==> config.mk <==
export PLATFORM = ihp-sg13g2
export DESIGN_NAME = adder_arbiter
export DESIGN_NICKNAME = d
export VERILOG_FILES = /design/src/rtl/adder_arbiter.sv
export SDC_FILE = /design/constraint.sdc
export NUM_CORES = 1
export LEC_CHECK = 0
export ABC_AREA = 1
export ABC_CLOCK_PERIOD_IN_PS = 1550
export BUFFER_PORTS_ARGS = -buffer_cell sg13g2_buf_2
export CORE_MARGIN = 24
export CORE_UTILIZATION = 43
export DETAILED_ROUTE_END_ITERATION = 8
export GPL_ROUTABILITY_DRIVEN = 0
export GPL_TIMING_DRIVEN = 0
export PLACE_DENSITY = 0.76
export SETUP_SLACK_MARGIN = 0.15
export SLEW_MARGIN = 15
export SYNTH_ARGS = -nofsm -noshare
export SYNTH_HDL_FRONTEND = slang
export SYNTH_SLANG_ARGS = --single-unit
==> constraint.sdc <==
create_clock -name clk -period 1.55 [get_ports clk]
set_clock_uncertainty 0.15 [all_clocks]
set_input_delay 0.31 -clock clk [delete_from_list [all_inputs] [get_ports clk]]
set_output_delay 0.31 -clock clk [all_outputs]
set_load 0.01 [all_outputs]
==> src/rtl/adder_arbiter.sv <==
// Round-robin front end for one shared pipelined adder: grants one requester per
// cycle, registers its operands onto the adder and tags the result with its owner.
module adder_arbiter #(
  parameter int NREQ = 4,
  parameter int W    = 16,
  parameter int LAT  = 1
) (
  input  logic                       clk,
  input  logic                       rst,
  input  logic [NREQ-1:0]            req_valid,
  input  logic [NREQ*W-1:0]          req_a,
  input  logic [NREQ*W-1:0]          req_b,
  output logic [NREQ-1:0]            req_ready,
  output logic [W-1:0]               add_a,
  output logic [W-1:0]               add_b,
  input  logic [W:0]                 add_sum,
  output logic                       rsp_valid,
  output logic [$clog2(NREQ)-1:0]    rsp_id,
  output logic [W:0]                 rsp_sum,
  output logic [$clog2(LAT+3)-1:0]   inflight
);

  localparam int IDW = $clog2(NREQ);
  localparam int CW  = $clog2(LAT+3);

  logic [IDW-1:0] ptr_q, ptr_d;
  logic [IDW-1:0] gidx_s;
  logic           any_s;
  logic           hs_s;
  logic [W-1:0]   a_q, a_d, b_q, b_d;
  logic [LAT:0]   tv_q;
  logic [IDW-1:0] tid_q [0:LAT];
  logic [CW-1:0]  cnt_q, cnt_d;

  function automatic logic [IDW-1:0] wrap_add(input logic [IDW-1:0] base, input int off);
    int s;
    s = int'(base) + off;
    return (s >= NREQ) ? IDW'(s - NREQ) : IDW'(s);
  endfunction

  // Round-robin search: first valid index at or after the pointer, wrapping.
  always_comb begin
    logic [IDW-1:0] cand;
    gidx_s = '0;
    any_s  = 1'b0;
    cand   = '0;
    for (int i = 0; i < NREQ; i++) begin
      cand   = wrap_add(ptr_q, i);
      gidx_s = (!any_s && req_valid[cand]) ? cand : gidx_s;
      any_s  = any_s | req_valid[cand];
    end
  end

  // One-hot grant, suppressed while reset is held.
  always_comb begin
    req_ready = '0;
    hs_s      = any_s & ~rst;
    if (hs_s) begin
      req_ready[gidx_s] = 1'b1;
    end else begin
      req_ready = '0;
    end
  end

  // Next-state for pointer, issued operands and in-flight count.
  always_comb begin
    ptr_d = ptr_q;
    a_d   = a_q;
    b_d   = b_q;
    cnt_d = cnt_q;
    if (hs_s) begin
      ptr_d = (gidx_s == IDW'(NREQ-1)) ? '0 : gidx_s + IDW'(1);
      a_d   = req_a[gidx_s*W +: W];
      b_d   = req_b[gidx_s*W +: W];
    end else begin
      ptr_d = ptr_q;
      a_d   = a_q;
      b_d   = b_q;
    end
    case ({hs_s, rsp_valid})
      2'b10:   cnt_d = cnt_q + CW'(1);
      2'b01:   cnt_d = cnt_q - CW'(1);
      default: cnt_d = cnt_q;
    endcase
  end

  // State registers; the tag pipe mirrors the adder depth so tags meet their sums.
  always_ff @(posedge clk) begin
    if (rst) begin
      ptr_q <= '0;
      a_q   <= '0;
      b_q   <= '0;
      tv_q  <= '0;
      cnt_q <= '0;
      for (int k = 0; k <= LAT; k++) begin
        tid_q[k] <= '0;
      end
    end else begin
      ptr_q    <= ptr_d;
      a_q      <= a_d;
      b_q      <= b_d;
      cnt_q    <= cnt_d;
      tv_q     <= {tv_q[LAT-1:0], hs_s};
      tid_q[0] <= gidx_s;
      for (int k = 1; k <= LAT; k++) begin
        tid_q[k] <= tid_q[k-1];
      end
    end
  end

  assign add_a     = a_q;
  assign add_b     = b_q;
  assign rsp_valid = tv_q[LAT] & ~rst;
  assign rsp_id    = tid_q[LAT];
  assign rsp_sum   = add_sum;
  assign inflight  = cnt_q;

endmodule

# Yosys cells after proc, flatten, opt, wreduce, memory -nomap -nowiden
# Memory sizes are Yosys's and may differ from the RTL's.
# Index checks and enable logic that the tools add are counted.
[word_totals] latchBits=0 wordCells=73 rom_bits=0 n_memories=1 output_inout_bits=58 regBits=38 ramBits=4
[classes] n_shift=2 n_eq_ne=3 add_sub_neg=10 n_lt_le_gt_ge=10 div_mod_pow=0 bitwise_logic=8 n_reduce_logical=8 n_mul=0 n_mux=26
[memory_table] memory="tid_q" words=2 width=2 rd=2 rd_clocked_by_memory_dff=0 write_ports=2 line_no="32" source="logic [IDW-1:0] tid_q [0:LAT];"
[op_table] cell="variable part select 64 x 7 -> 16 bit" n=2
[op_table] cell="2-to-1 mux 2 bit" n=11
[op_table] cell="less-than comparator 2 x 3 -> 1 bit, second input constant" n=5
[op_table] cell="subtractor 2 x 1 -> 2 bit, second input constant" n=5
[op_table] cell="greater-or-equal comparator 3 bit, second input constant" n=3
[op_table] cell="binary-select mux 1 bit (select 2 bit)" n=4
[op_table] cell="2-to-1 mux 1 bit" n=8
[op_table] cell="adder 2 x 2 -> 3 bit, second input constant" n=2
[op_table] cell="OR 1 bit" n=5
[op_table] cell="adder 2 x 1 -> 2 bit, second input constant" n=2
[op_table] cell="equality test 2 bit, second input constant" n=2
[op_table] cell="logical AND 1 bit" n=4
[op_table] cell="2-to-1 mux 4 bit" n=1
[op_table] cell="case mux 2 bit (2 select lines)" n=1
[op_table] cell="adder 2 x 1 -> 3 bit, second input constant" n=1
[op_table] cell="greater-or-equal comparator 2 x 3 -> 1 bit, second input constant" n=1
[op_table] cell="logical NOT 1 bit" n=3
[op_table] cell="AND 1 bit" n=2
[op_table] cell="demux 1 bit (select 2 bit)" n=1
[op_table] cell="equality test 2 x 1 -> 1 bit, second input constant" n=1
[op_table] cell="greater-or-equal comparator 2 x 1 -> 1 bit, second input constant" n=1
[op_table] cell="nonzero test 2 bit" n=1
[op_table] cell="NOT 1 bit" n=1

# Longest topological paths before layout
# Gate-level depths: netlist of the first run.
[logic_depth] depth_word=15 ltp_mapped=18 depth_no_buf=15

# Least setup slack after synthesis of the first run
# OpenSTA, ideal clock, no wires.
[synth_path] path_kind="register to output" from="register ptr_q[0]" to="output port req_ready[3]" setup_slack_ps=-118 arrival_ps=1208 required_time_ps=1090 stages_incl_launch_ff=13 path_buffers=3 path_cell_list="dfrbpq_1 > buf_16 > xnor2_1 > nand2_1 > nand2_1 > nor2_2 > nand2_1 > nor2_1 > buf_2 > nor2_2 > inv_2 > buf_1 > nor3_1"
[synth_between] elab_chain_len=15 elab_cells_between_ends=43 classes_between="add/sub: 7; order compare: 6; mux: 19; bitwise: 4; reduce/logical: 7"
[synth_rtl] item="start: declaration" line_no="26" source="logic [IDW-1:0] ptr_q, ptr_d;"
[synth_rtl] item="start signal: assignment" line_no="99" source="ptr_q <= ptr_d;"
[synth_rtl] item="adder 2 x 1 -> 3 bit" line_no="37" source="s = int'(base) + off;"
[synth_rtl] item="greater-or-equal comparator 3 bit or subtractor 2 x 1 -> 2 bit (tied branches)" line_no="38" source="return (s >= NREQ) ? IDW'(s - NREQ) : IDW'(s);"
[synth_rtl] item="2-to-1 mux 2 bit" line_no="38"
[synth_rtl] item="binary-select mux 1 bit (select 2 bit)" line_no="49, 50"
[synth_rtl] item="2-to-1 mux 1 bit (implied by the code)" line_no="49, 50"
[synth_rtl] item="OR 1 bit" line_no="50" source="any_s = any_s | req_valid[cand];"
[synth_rtl] item="logical NOT 1 bit or OR 1 bit (tied branches)" line_no="49, 50"
[synth_rtl] item="logical AND 1 bit or logical NOT 1 bit (tied branches)" line_no="49" source="gidx_s = (!any_s && req_valid[cand]) ? cand : gidx_s;"
[synth_rtl] item="2-to-1 mux 2 bit or logical AND 1 bit (tied branches)" line_no="49"
[synth_rtl] item="2-to-1 mux 2 bit" line_no="49"
[synth_rtl] item="less-than comparator 2 x 3 -> 1 bit (implied by the code) or greater-or-equal comparator 2 x 1 -> 1 bit (tied branches)" line_no="59" source="req_ready[gidx_s] = 1'b1;"
[synth_rtl] item="logical AND 1 bit (implied by the code)" line_no="59"
[synth_rtl] item="2-to-1 mux 1 bit (implied by the code)" line_no="59"
[synth_rtl] item="demux 1 bit (select 2 bit)" line_no="59"
[synth_rtl] item="2-to-1 mux 4 bit *" line_no="58" source="if (hs_s) begin"
[synth_rtl] item="end: declaration" line_no="13" source="output logic [NREQ-1:0] req_ready,"
# Every way passes the cells marked *; elsewhere a longest branch is shown, timed or not. The select of a mux whose other input is x is not followed.

# Worst setup path in the final report of the first run
# Same ends and word-level chain as after synthesis.

==> reports/results.txt, run 1 <==
The run finished, with violations left. The mean routed wirelength per cell works out to 28.3 um. Length of the first detailed-routing pass in iterations: 4.

In this run the worst path has a maximum fanout of 8. Counting along the longest clock path gives a buffer depth of 2. Cells fill 76.7% of the core in the end.

The fraction of synthesized cell area taken by the top area cell type was 33.4%. The max-cap violation count is 0. The post-route fraction of the period consumed by the critical path was 146%; the number of clock buffers inserted by TritonCTS was 9. The total number of tap cells was 0. For this block, the initial DRC count from the detailed router was 217.

For the pin with the worst max-slew slack, the measured transition is 278 ps. The via density per instance is 5.47. In this run the critical register-to-register path is launched from ptr_q[0]. The number of antenna diodes in the final layout is 0.

In this run the tightest slew margin relative to its limit is 88.9%. After synthesis, the mean cell area works out to 12.0 um^2. Counting the fill cells in the layout gives 644. In this run the standard cell core region covers 14,000 um^2.

For the number of setup violations in the final report, the log shows 42. The largest total area in the synthesized netlist belongs to sg13g2_dfrbpq_1. TritonCTS built the clock tree. The most used flip-flop cell after synthesis is sg13g2_dfrbpq_1.

The total overflow left after global routing is 0. The worst hold path begins at tid_q[0][0]. The first global-routing pass estimated 33.8 mm of wire. Summing all flip-flop and latch instances after layout gives 2060 um^2. After synthesis the cells add up to 6160 um^2. The tools report the endpoint type of the worst setup path as a primary output. The number of placed I/O pins is 209.

The tools report the H-tree depth as 3. For the worst setup path, the data required time is 1090 ps. Synthesis inferred 42 register bits. Relative to the synthesized area, the layout overhead comes to 74.4%.

The clock net in this run drives a total of 42 sinks. For the worst setup path, the data arrival time is 1810 ps. The class of the most critical hold timing path was flip-flop to flip-flop. Entering global routing, the biggest net connects 9 pins.

After detailed routing, the number of remaining DRC violations is 0. After synthesis, the netlist uses 24 different library cells. In the final layout, the multi-input gates occupy 3720 um^2. The routed layout has 4,670 vias. The hold violation count in the final report is 0. The final HPWL from detailed placement was 18.3 mm.

The hold-critical path depth was 1; the effective utilization at floorplan was 44.0%. Clock-pin slew was measured on the worst setup and hold paths at 40 ps. In this run the register-to-register setup slack is -650 ps. For the maximum achievable frequency, the log shows 0.441 GHz.

By startpoint and endpoint, the worst setup path is classified as flip-flop to primary output. In this run the critical register-to-register path is captured at add_a[11]. Counting I/O delays and the setup requirement, the final critical path takes 2270 ps.

During placement, the flow inserted port buffers numbering 190. The via count of the first global-routing pass is 4,475. In the final layout, the share of cells above drive strength 1 is 50.6%.

In the global route stage, overall resource usage came out at 10.8%. The tools report the initial antenna violation count as 0. At the end of the flow, the number of nets in the layout was 1,000.

The checks that failed: negative setup slack. The path with the worst hold slack has its endpoint at tid_q[0][2]. Summed over all layers, the routed wires come to 24.2 mm. The height of the die was 168 um.

The clock reaches the later pin of the worst-skew pair after 230 ps. Setup repair after global routing could not meet its margin everywhere. For the final worst-path setup slack, the log shows -719 ps. The floorplan has 31 rows. Yosys attributes the largest share of cell area to sg13g2_dfrbpq_1 33%, sg13g2_nand3_1 15%, sg13g2_nand2_1 14%. The part of the Yosys area used for sequential elements is 33.4%. The number of cells on the worst reg-to-reg path is 22, and the floorplan die width is 168 um. Across all hold checks on the routed design, the worst slack comes to 115 ps. The count of synthesis-stage warnings from yosys is 1.

The post-synthesis instance total is 513. Die area: 28,100 um^2. The tools report the max-fanout violation count as 0. The tools report the critical path launch point type as a flip-flop. The final-report max-slew violation count was 0. In this run the clock root is driven by a sg13g2_buf_4. For the count of antenna-violating nets left after detailed routing, the log shows 0.
==> cells in the final DEF (no fill, tap or decap), types with 7 or more instances in the layout <==
cell / n
sg13g2_a21oi_1: 34
sg13g2_buf_1: 73
sg13g2_buf_16: 23
sg13g2_buf_2: 215
sg13g2_buf_4: 16
sg13g2_buf_8: 24
sg13g2_dfrbpq_1: 41
sg13g2_inv_1: 49
sg13g2_nand2_1: 52
sg13g2_nand2_2: 80
sg13g2_nand3_1: 100
sg13g2_nor2_1: 7
sg13g2_nor2_2: 10
sg13g2_nor2b_1: 12
sg13g2_nor2b_2: 26
sg13g2_nor3_2: 32
sg13g2_tiehi: 42
==> timing repair <==
action                                  CTS  global route
resized for setup                       117            45
setup buffers                            50            10
pin swaps                                26            34
endpoints found under the setup margin   43            43
hold buffers                              0             0
==> critical path, stage by stage, from the launching register on <==
cell             delay (ps)
sg13g2_dfrbpq_2         200
sg13g2_buf_16            80
sg13g2_buf_16            80
sg13g2_xnor2_1          140
sg13g2_nand2_1           80
sg13g2_nand2_2           70
sg13g2_nor2_2            90
sg13g2_nand3_1          120
sg13g2_nand2_1          100
sg13g2_nand2_2           80
sg13g2_buf_8             90
sg13g2_buf_16            70
sg13g2_buf_16            70
sg13g2_buf_16            70
sg13g2_buf_16            70
sg13g2_nor3_2            80
sg13g2_buf_2            100
==> cell usage after synthesis (12+ instances only) <==
cell             number
sg13g2_a21oi_1       35
sg13g2_nand2_1      115
sg13g2_nor3_1        35
sg13g2_nor2b_2       26
sg13g2_dfrbpq_1      42
sg13g2_nand3_1      100
sg13g2_nand2_2       17
sg13g2_buf_1         31
sg13g2_nor2b_1       12
sg13g2_buf_2         17
sg13g2_inv_1         44
sg13g2_nor2_1        14
==> layer usage <==
metal | routed length, um | track usage, % | part of all wire, %
Metal2 | 13000 | 29.6 | 54
Metal3 | 9300 | 14.8 | 38
Metal4 | 1860 | 0.412 | 7.7
Metal5 | 47 | 0 | 0.19
==> cell families after synthesis <==
group                  count (synthesis)  synth area share (%)
AND/OR/NAND/NOR                      324                  46.1
buffers and inverters                105                  14.1
flip-flops                            42                  33.4
AO/OA/AOI/OAI                         38                  5.60
XOR/XNOR                               3                 0.707
other                                  1                 0.118
==> area by class of cell <==
class | count | share of cell area [%]
Multi-Input combinational cell | 365 | 34.6
Timing Repair Buffer | 284 | 30.2
Sequential cell | 42 | 19.2
Buffer | 58 | 8.80
Tie cell | 42 | 2.84
Inverter | 47 | 2.84
Clock buffer | 9 | 1.22
Clock inverter | 6 | 0.304
==> stage by stage <==
stage / worst slack (ps) / instances / TNS [ps] / area, um^2
CTS: -642 / 843 / -19060 / 10300
floorplan: -47.6 / 554 / -103 / 6890
finish: -719 / 853 / -22660 / 10700
global placement: -379 / 744 / -8290 / 8610
detailed placement: -962 / 778 / -32050 / 8860
global route: -829 / 853 / -26850 / 10700
==> worst max-delay path by stage <==
stage,startpoint,to,slack (ps),cells past startpoint
after floorplan,ptr_q[0],req_ready[1],-50,12
after global placement,req_valid[2],req_ready[3],-380,12
after detailed placement,ptr_q[0],req_ready[1],-960,15
after CTS,ptr_q[0],req_ready[1],-640,18
after global routing,ptr_q[0],req_ready[3],-830,16
final,ptr_q[0],req_ready[3],-720,16
==> registers in the layout, indices dropped and copies added (netlist names) <==
signal,count
tv_q,2
add_b,16
tid_q,4
add_a,16
ptr_q,2
inflight,2
Power of run 1 is left out: the tool's default activity adds up to more than one toggle a clock period on the data nets, which glitch-free logic cannot reach.
==> run 2: changes to the inputs <==
--- a/config.mk
+++ b/config.mk
@@ -6,14 +6,14 @@
 export NUM_CORES = 1
 export LEC_CHECK = 0
 export ABC_AREA = 1
-export ABC_CLOCK_PERIOD_IN_PS = 1550
 export BUFFER_PORTS_ARGS = -buffer_cell sg13g2_buf_2
 export CORE_MARGIN = 24
 export CORE_UTILIZATION = 43
+export CTS_CLUSTER_SIZE = 6
 export DETAILED_ROUTE_END_ITERATION = 8
 export GPL_ROUTABILITY_DRIVEN = 0
 export GPL_TIMING_DRIVEN = 0
-export PLACE_DENSITY = 0.76
+export PLACE_DENSITY = 0.83
 export SETUP_SLACK_MARGIN = 0.15
 export SLEW_MARGIN = 15
 export SYNTH_ARGS = -nofsm -noshare
==> reports/results.txt, run 2 (synthesis results as in run 1) <==
The run finished, with violations left. The checks that failed: negative setup slack. For the iteration-0 DRC count of the detailed router, the log shows 364 (+68%).

The post-detailed-routing wire length was 24.1 mm (-0.37%). The number of clock buffers inserted by TritonCTS is 9 (unchanged), and the floorplan die width is 168 um (unchanged). Initial antenna violation count: 0 (unchanged). TritonCTS built the clock tree. The path with the worst hold slack has its endpoint at tid_q[0][3].

Max-fanout violation count: 0 (unchanged). The hold violation count in the final report is 0 (unchanged). The final HPWL from detailed placement is 18.5 mm (+1.2%), and the number of placed I/O pins is 209 (unchanged).

The library cell used most frequently in the layout, excluding fill and tap cells, is sg13g2_buf_2. The run gives 0.422 GHz (-4.2%) as the maximum achievable frequency. The number of antenna repair diodes is 0 (unchanged), and the total grt overflow is 0 (unchanged). The post-route fraction of the period consumed by the critical path was 153% (+6.4 points).

The run gives -818 ps (-99.1 ps) as the final worst-path setup slack. The cell depth of the worst setup path is 26 (+10), and the global-route wire length before repair is 33.8 mm (unchanged). Terminus of the critical flop-to-flop path: ptr_q[1]. The tools report the length of the first detailed-routing pass in iterations as 5 (+1). The overall via count from detail_route was 4,709 (+0.84%); the final-report max-slew violation count was 0 (unchanged). The peak per-stage delay on the critical path was 210 ps (about the same); the final core utilization was 72.7% (-4.0 points). The total negative slack is -28,730 ps (-6070 ps), and the effective utilization at floorplan is 44.0% (unchanged). The tools report the number of setup violations in the final report as 42 (unchanged).

Relative to the synthesized area, the layout overhead comes to 65.4%. The number of buffer and inverter stages on the critical path came out at 16 (+8). The transition time at the pin with the least slew margin works out to 262 ps (-15.9 ps).

The via density per instance works out to 5.44 (-0.68%). STA classifies the critical path startpoint as a flip-flop. The worst slew slack as a fraction of its limit is 89.6% (+0.63 points). The largest net degree at the start of global routing came out at 9 (unchanged).

The via count of the first global-routing pass is 4,550 (+1.7%), and the mean routed wirelength per cell is 27.8 um (-1.9%). The die area is 28,100 um^2 (unchanged), and the row count is 31 (unchanged). The total clock sinks was 42 (unchanged). The cell area after layout is 10,200 um^2 (-5.2%), and the hold buffer count at CTS is 0 (unchanged).

The min-delay analysis places its worst path in the category flip-flop to flip-flop. The count of antenna-violating nets left after detailed routing is 0 (unchanged), and the total cell area at the placement stage is 8860 um^2 (unchanged). The tools report the H-tree depth as 3 (unchanged).

The top cell types in the final layout, fill and taps aside, are 222 x sg13g2_buf_2, 100 x sg13g2_nand3_1, 99 x sg13g2_buf_1, 67 x sg13g2_nand2_2, 65 x sg13g2_nand2_1. The run gives 2 (unchanged) as the maximum clock insertion buffer count. The worst setup path is captured at a flip-flop.

Maximum fanout count along the critical path: 8 (unchanged). The kind of cell with the highest combined delay on the critical path was buffers and inverters. Number of input and output port buffers inserted: 190 (unchanged). The number of design rule violations left after detail routing is 0 (unchanged), and the placeable core region is 14,000 um^2 (unchanged). In this run the critical register-to-register path is launched from ptr_q[0].

The clock latency on the worst-skew pair was 240 ps (about the same); the data required time of the critical path was 1530 ps (+440 ps). The proportion of layout cells with a drive suffix above 1 was 47.0% (-3.6 points). The post-CTS clock slew at the launch and capture registers of the worst setup and hold paths is 50 ps (about the same). The hold-critical path depth is 1 (unchanged). Setup repair after global routing could not meet its margin everywhere. The worst slack on hold paths is 106 ps (-8.48 ps), and the height of the die is 168 um (unchanged). The final period demand of the worst path works out to 2370 ps (+99.1 ps). For the worst path arrival time, the log shows 2340 ps (+530 ps).

The logs give 0 (unchanged) for the total number of tap cells and 0 (unchanged) for the max-cap violation count. The critical path in this run is classified as flip-flop to flip-flop. The number of cells on the worst reg-to-reg path works out to 26 (+18%).

Combined global-route utilization of all metal layers: 10.8% (+0.021 points). Setup slack of the worst register-to-register path: -820 ps (-170 ps). The startpoint of the worst hold path was tid_q[0][1].

Clock root buffer master: sg13g2_buf_4. The run gives 1,013 (+1.3%) as the number of nets in the final layout. On the critical path, the stage with the largest delay is an instance of sg13g2_dfrbpq_2.
[run 2: cell types whose count changed in the layout (fill, tap and decap cells not counted), moves of 3 or more]
cell,before,now
sg13g2_buf_1,73,99
sg13g2_buf_16,23,10
sg13g2_nor3_2,32,26
sg13g2_buf_8,24,20
sg13g2_buf_4,16,13
sg13g2_nand2_2,80,67
sg13g2_nor3_1,3,9
sg13g2_nand2_1,52,65
sg13g2_buf_2,215,222
[run 2: worst max path at each step]
stage,to,start
final,ptr_q[1],ptr_q[0]
after global routing,ptr_q[1],ptr_q[0]
after CTS,req_ready[3],ptr_q[0]
after detailed placement,req_ready[3],ptr_q[0]
after global placement,req_ready[3],req_valid[2]
after floorplan,req_ready[1],ptr_q[0]
[run 2: repair_timing]
item	in CTS	in global routing
setup buffers	62	11
gates cloned	0	0
setup endpoints to repair	43	43
hold endpoints to repair	0	0
gates resized for setup	63	37
pin swaps	26	16
[run 2: metal layers]
layer | routed length (um) | GRT usage [%]
Metal3 | 8860 | 14.3
Metal2 | 13000 | 29.8
Metal5 | 0 | 0
Metal4 | 2190 | 0.983
[run 2: area by class of cell]
cell class / count / area (um^2)
multi-input cells: 365 / 3650
inverters: 47 / 292
repair buffers: 297 / 2950
plain buffers: 58 / 766
flip-flops and latches: 42 / 2060
clock buffers: 9 / 131
fillers: 698 / 3820
tie cells: 42 / 305
clock inverters: 6 / 32.7
[run 2: per-stage QoR]
step / setup WS, ps / std cells
after floorplan: -47.6 / 554
after global placement: -350 / 744
after detailed placement: -905 / 778
after CTS: -690 / 855
after global routing: -954 / 866
final: -818 / 866
Power of run 2 is left out for the same reason.
==> run 3: changes to the inputs <==
--- a/config.mk
+++ b/config.mk
@@ -14,6 +14,7 @@
 export GPL_ROUTABILITY_DRIVEN = 0
 export GPL_TIMING_DRIVEN = 0
 export PLACE_DENSITY = 0.83
+export RECOVER_POWER = 50
 export SETUP_SLACK_MARGIN = 0.15
 export SLEW_MARGIN = 15
 export SYNTH_ARGS = -nofsm -noshare
==> reports/results.txt, run 3 (synthesis results as in run 1) <==
The effective utilization at floorplan came out at 44.0% (unchanged). The via density per instance was 5.40 (-0.76%). The run gives 28,100 um^2 (unchanged) as the die area. The length of the first detailed-routing pass in iterations is 4 (-1), and the transition time at the pin with the least slew margin is 261 ps (-0.807 ps). The run gives 9 (unchanged) as the number of clock buffers inserted by TritonCTS. The tools report the total negative slack as -28,730 ps (+3.30 ps). The hold buffer count at CTS was 0 (unchanged). The run gives 0 (unchanged) as the max-cap violation count. The run gives 1530 ps (about the same) as the data required time of the critical path. The flow ran to the end, but the final reports show violations.

The clock latency on the worst-skew pair is 240 ps (about the same), and the final HPWL from detailed placement is 18.5 mm (unchanged). The critical path launch point type was a flip-flop. In the layout the commonest cells are 196 x sg13g2_buf_2, 125 x sg13g2_buf_1, 100 x sg13g2_nand3_1, 67 x sg13g2_nand2_2, 65 x sg13g2_nand2_1. The proportion of layout cells with a drive suffix above 1 came out at 44.0% (-3.0 points). The post-route fraction of the period consumed by the critical path works out to 153% (-0.19 points).

The via count of the first global-routing pass was 4,550 (unchanged). The logs give 42 (unchanged) for the total clock sinks and 89.6% (about the same) for the worst slew slack as a fraction of its limit. The tools report the row count as 31 (unchanged). Setup repair after global routing could not meet its margin everywhere.

The number of design rule violations left after detail routing is 0 (unchanged), and the final period demand of the worst path is 2360 ps (-3.01 ps). The maximum clock insertion buffer count is 2 (unchanged), and the final worst-path setup slack is -815 ps (+3.01 ps). The maximum fanout count along the critical path is 8 (unchanged).

For the total grt overflow, the log shows 0 (unchanged). The number of input and output port buffers inserted came out at 190 (unchanged). For the H-tree depth, the log shows 3 (unchanged). The overall via count from detail_route is 4,673 (-0.76%), and the number of fillers in the final layout is 706 (+1.1%).

The combined global-route utilization of all metal layers was 10.8% (unchanged); the floorplan die width was 168 um (unchanged). The Metal3 wire length is 8.85 mm (about the same). Global-route wire length before repair: 33.8 mm (unchanged). Metal2 wire length: 13.3 mm (+1.7%). The worst setup path is of the flip-flop to flip-flop kind. For the routed length on Metal4, the log shows 1.98 mm (-9.6%). Placeable core region: 14,000 um^2 (unchanged). The count of antenna-violating nets left after detailed routing was 0 (unchanged); the final-report max-slew violation count was 0 (unchanged). Height of the die: 168 um (unchanged). Compared with the post-synthesis result, the final layout area differs by 64.6%. Maximum achievable frequency: 0.423 GHz (+0.13%). The run gives 209 (unchanged) as the number of placed I/O pins. The tools report the clock root buffer master as sg13g2_buf_4. The post-placement setup slack is -905 ps (unchanged), and the iteration-0 DRC count of the detailed router is 350 (-3.8%). The hold violation count in the final report is 0 (unchanged), and the post-CTS clock slew at the launch and capture registers of the worst setup and hold paths is 50 ps (about the same). The checks that failed: negative setup slack. In this run the worst hold path is classified as flip-flop to flip-flop. The worst slack on hold paths is 105 ps (-1.49 ps).

For the total number of tap cells, the log shows 0 (unchanged). The mean routed wirelength per cell was 27.8 um (about the same); the number of antenna repair diodes was 0 (unchanged). The number of setup violations in the final report was 42 (unchanged); the number of nets in the final layout was 1,013 (unchanged). The initial antenna violation count came out at 0 (unchanged).

The worst setup path is captured at a flip-flop. The max-fanout violation count came out at 0 (unchanged). Post-detailed-routing wire length: 24.1 mm (about the same).

The worst path arrival time was 2340 ps (about the same); the largest net degree at the start of global routing was 9 (unchanged). Leaving out fill and tap cells, the most frequent cell in the layout is sg13g2_buf_2. TritonCTS built the clock tree.
-- run 3: worst max-delay path: stages, from the launching register on --
cell and delay [ps]:
sg13g2_dfrbpq_2 210, sg13g2_buf_16 80, sg13g2_buf_16 70, sg13g2_inv_8 30, sg13g2_nand2_2 30, sg13g2_nand2_2 80, sg13g2_nand2_2 60, sg13g2_nand2_2 90
sg13g2_nor2_2 90, sg13g2_nand3_1 110, sg13g2_buf_1 100, sg13g2_nand2_1 40, sg13g2_nand2_2 50, sg13g2_buf_8 80, sg13g2_buf_16 70, sg13g2_buf_16 70
sg13g2_buf_16 70, sg13g2_nor3_2 100, sg13g2_buf_2 100, sg13g2_buf_1 60, sg13g2_buf_2 70, sg13g2_buf_2 70, sg13g2_buf_1 60, sg13g2_buf_1 70
sg13g2_buf_2 90, sg13g2_buf_2 80, sg13g2_or3_1 70
-- run 3: area by class of cell --
class                           count  area [um^2]  share of cell area [%]
Clock inverter                      6         32.7                   0.322
Timing Repair Buffer              297         2900                    28.6
Buffer                             58          766                    7.55
Clock buffer                        9          131                    1.29
Inverter                           47          292                    2.88
Sequential cell                    42         2060                    20.3
Tie cell                           42          305                    3.01
Multi-Input combinational cell    365         3650                    36.0
-- run 3: timing repair --
item	CTS	global route
setup buffers	62	11
endpoints found under the setup margin	43	43
gates resized for setup	63	37
pin swaps	26	16
-- run 3: metrics by stage --
stage / instance area, um^2 / std cells / util, %
after global placement: 8610 / 744 / 61.5
final: 10100 / 866 / 72.4
after global routing: 10100 / 866 / 72.4
after floorplan: 6890 / 554 / -
after CTS: 9880 / 855 / 70.6
after detailed placement: 8860 / 778 / 63.3
-- run 3: metal layers --
metal,up-vias,global-route usage [%],part of all wire [%]
Metal3,246,14.3,37
Metal5,-,0,0.0083
Metal1,2322,-,-
Metal2,2103,29.8,55
Metal4,2,0.983,8.2
-- run 3: path summary, 6_finish.rpt --
kind	endpoint	cells past startpoint	slack [ps]	start
setup / recovery	ptr_q[1]	26	-810	ptr_q[0]
hold / removal	tid_q[0][3]	1	100	tid_q[0][1]
setup reg to reg	ptr_q[1]	26	-810	ptr_q[0]
hold reg to reg	tid_q[0][3]	1	100	tid_q[0][1]
Power of run 3 is left out for the same reason.
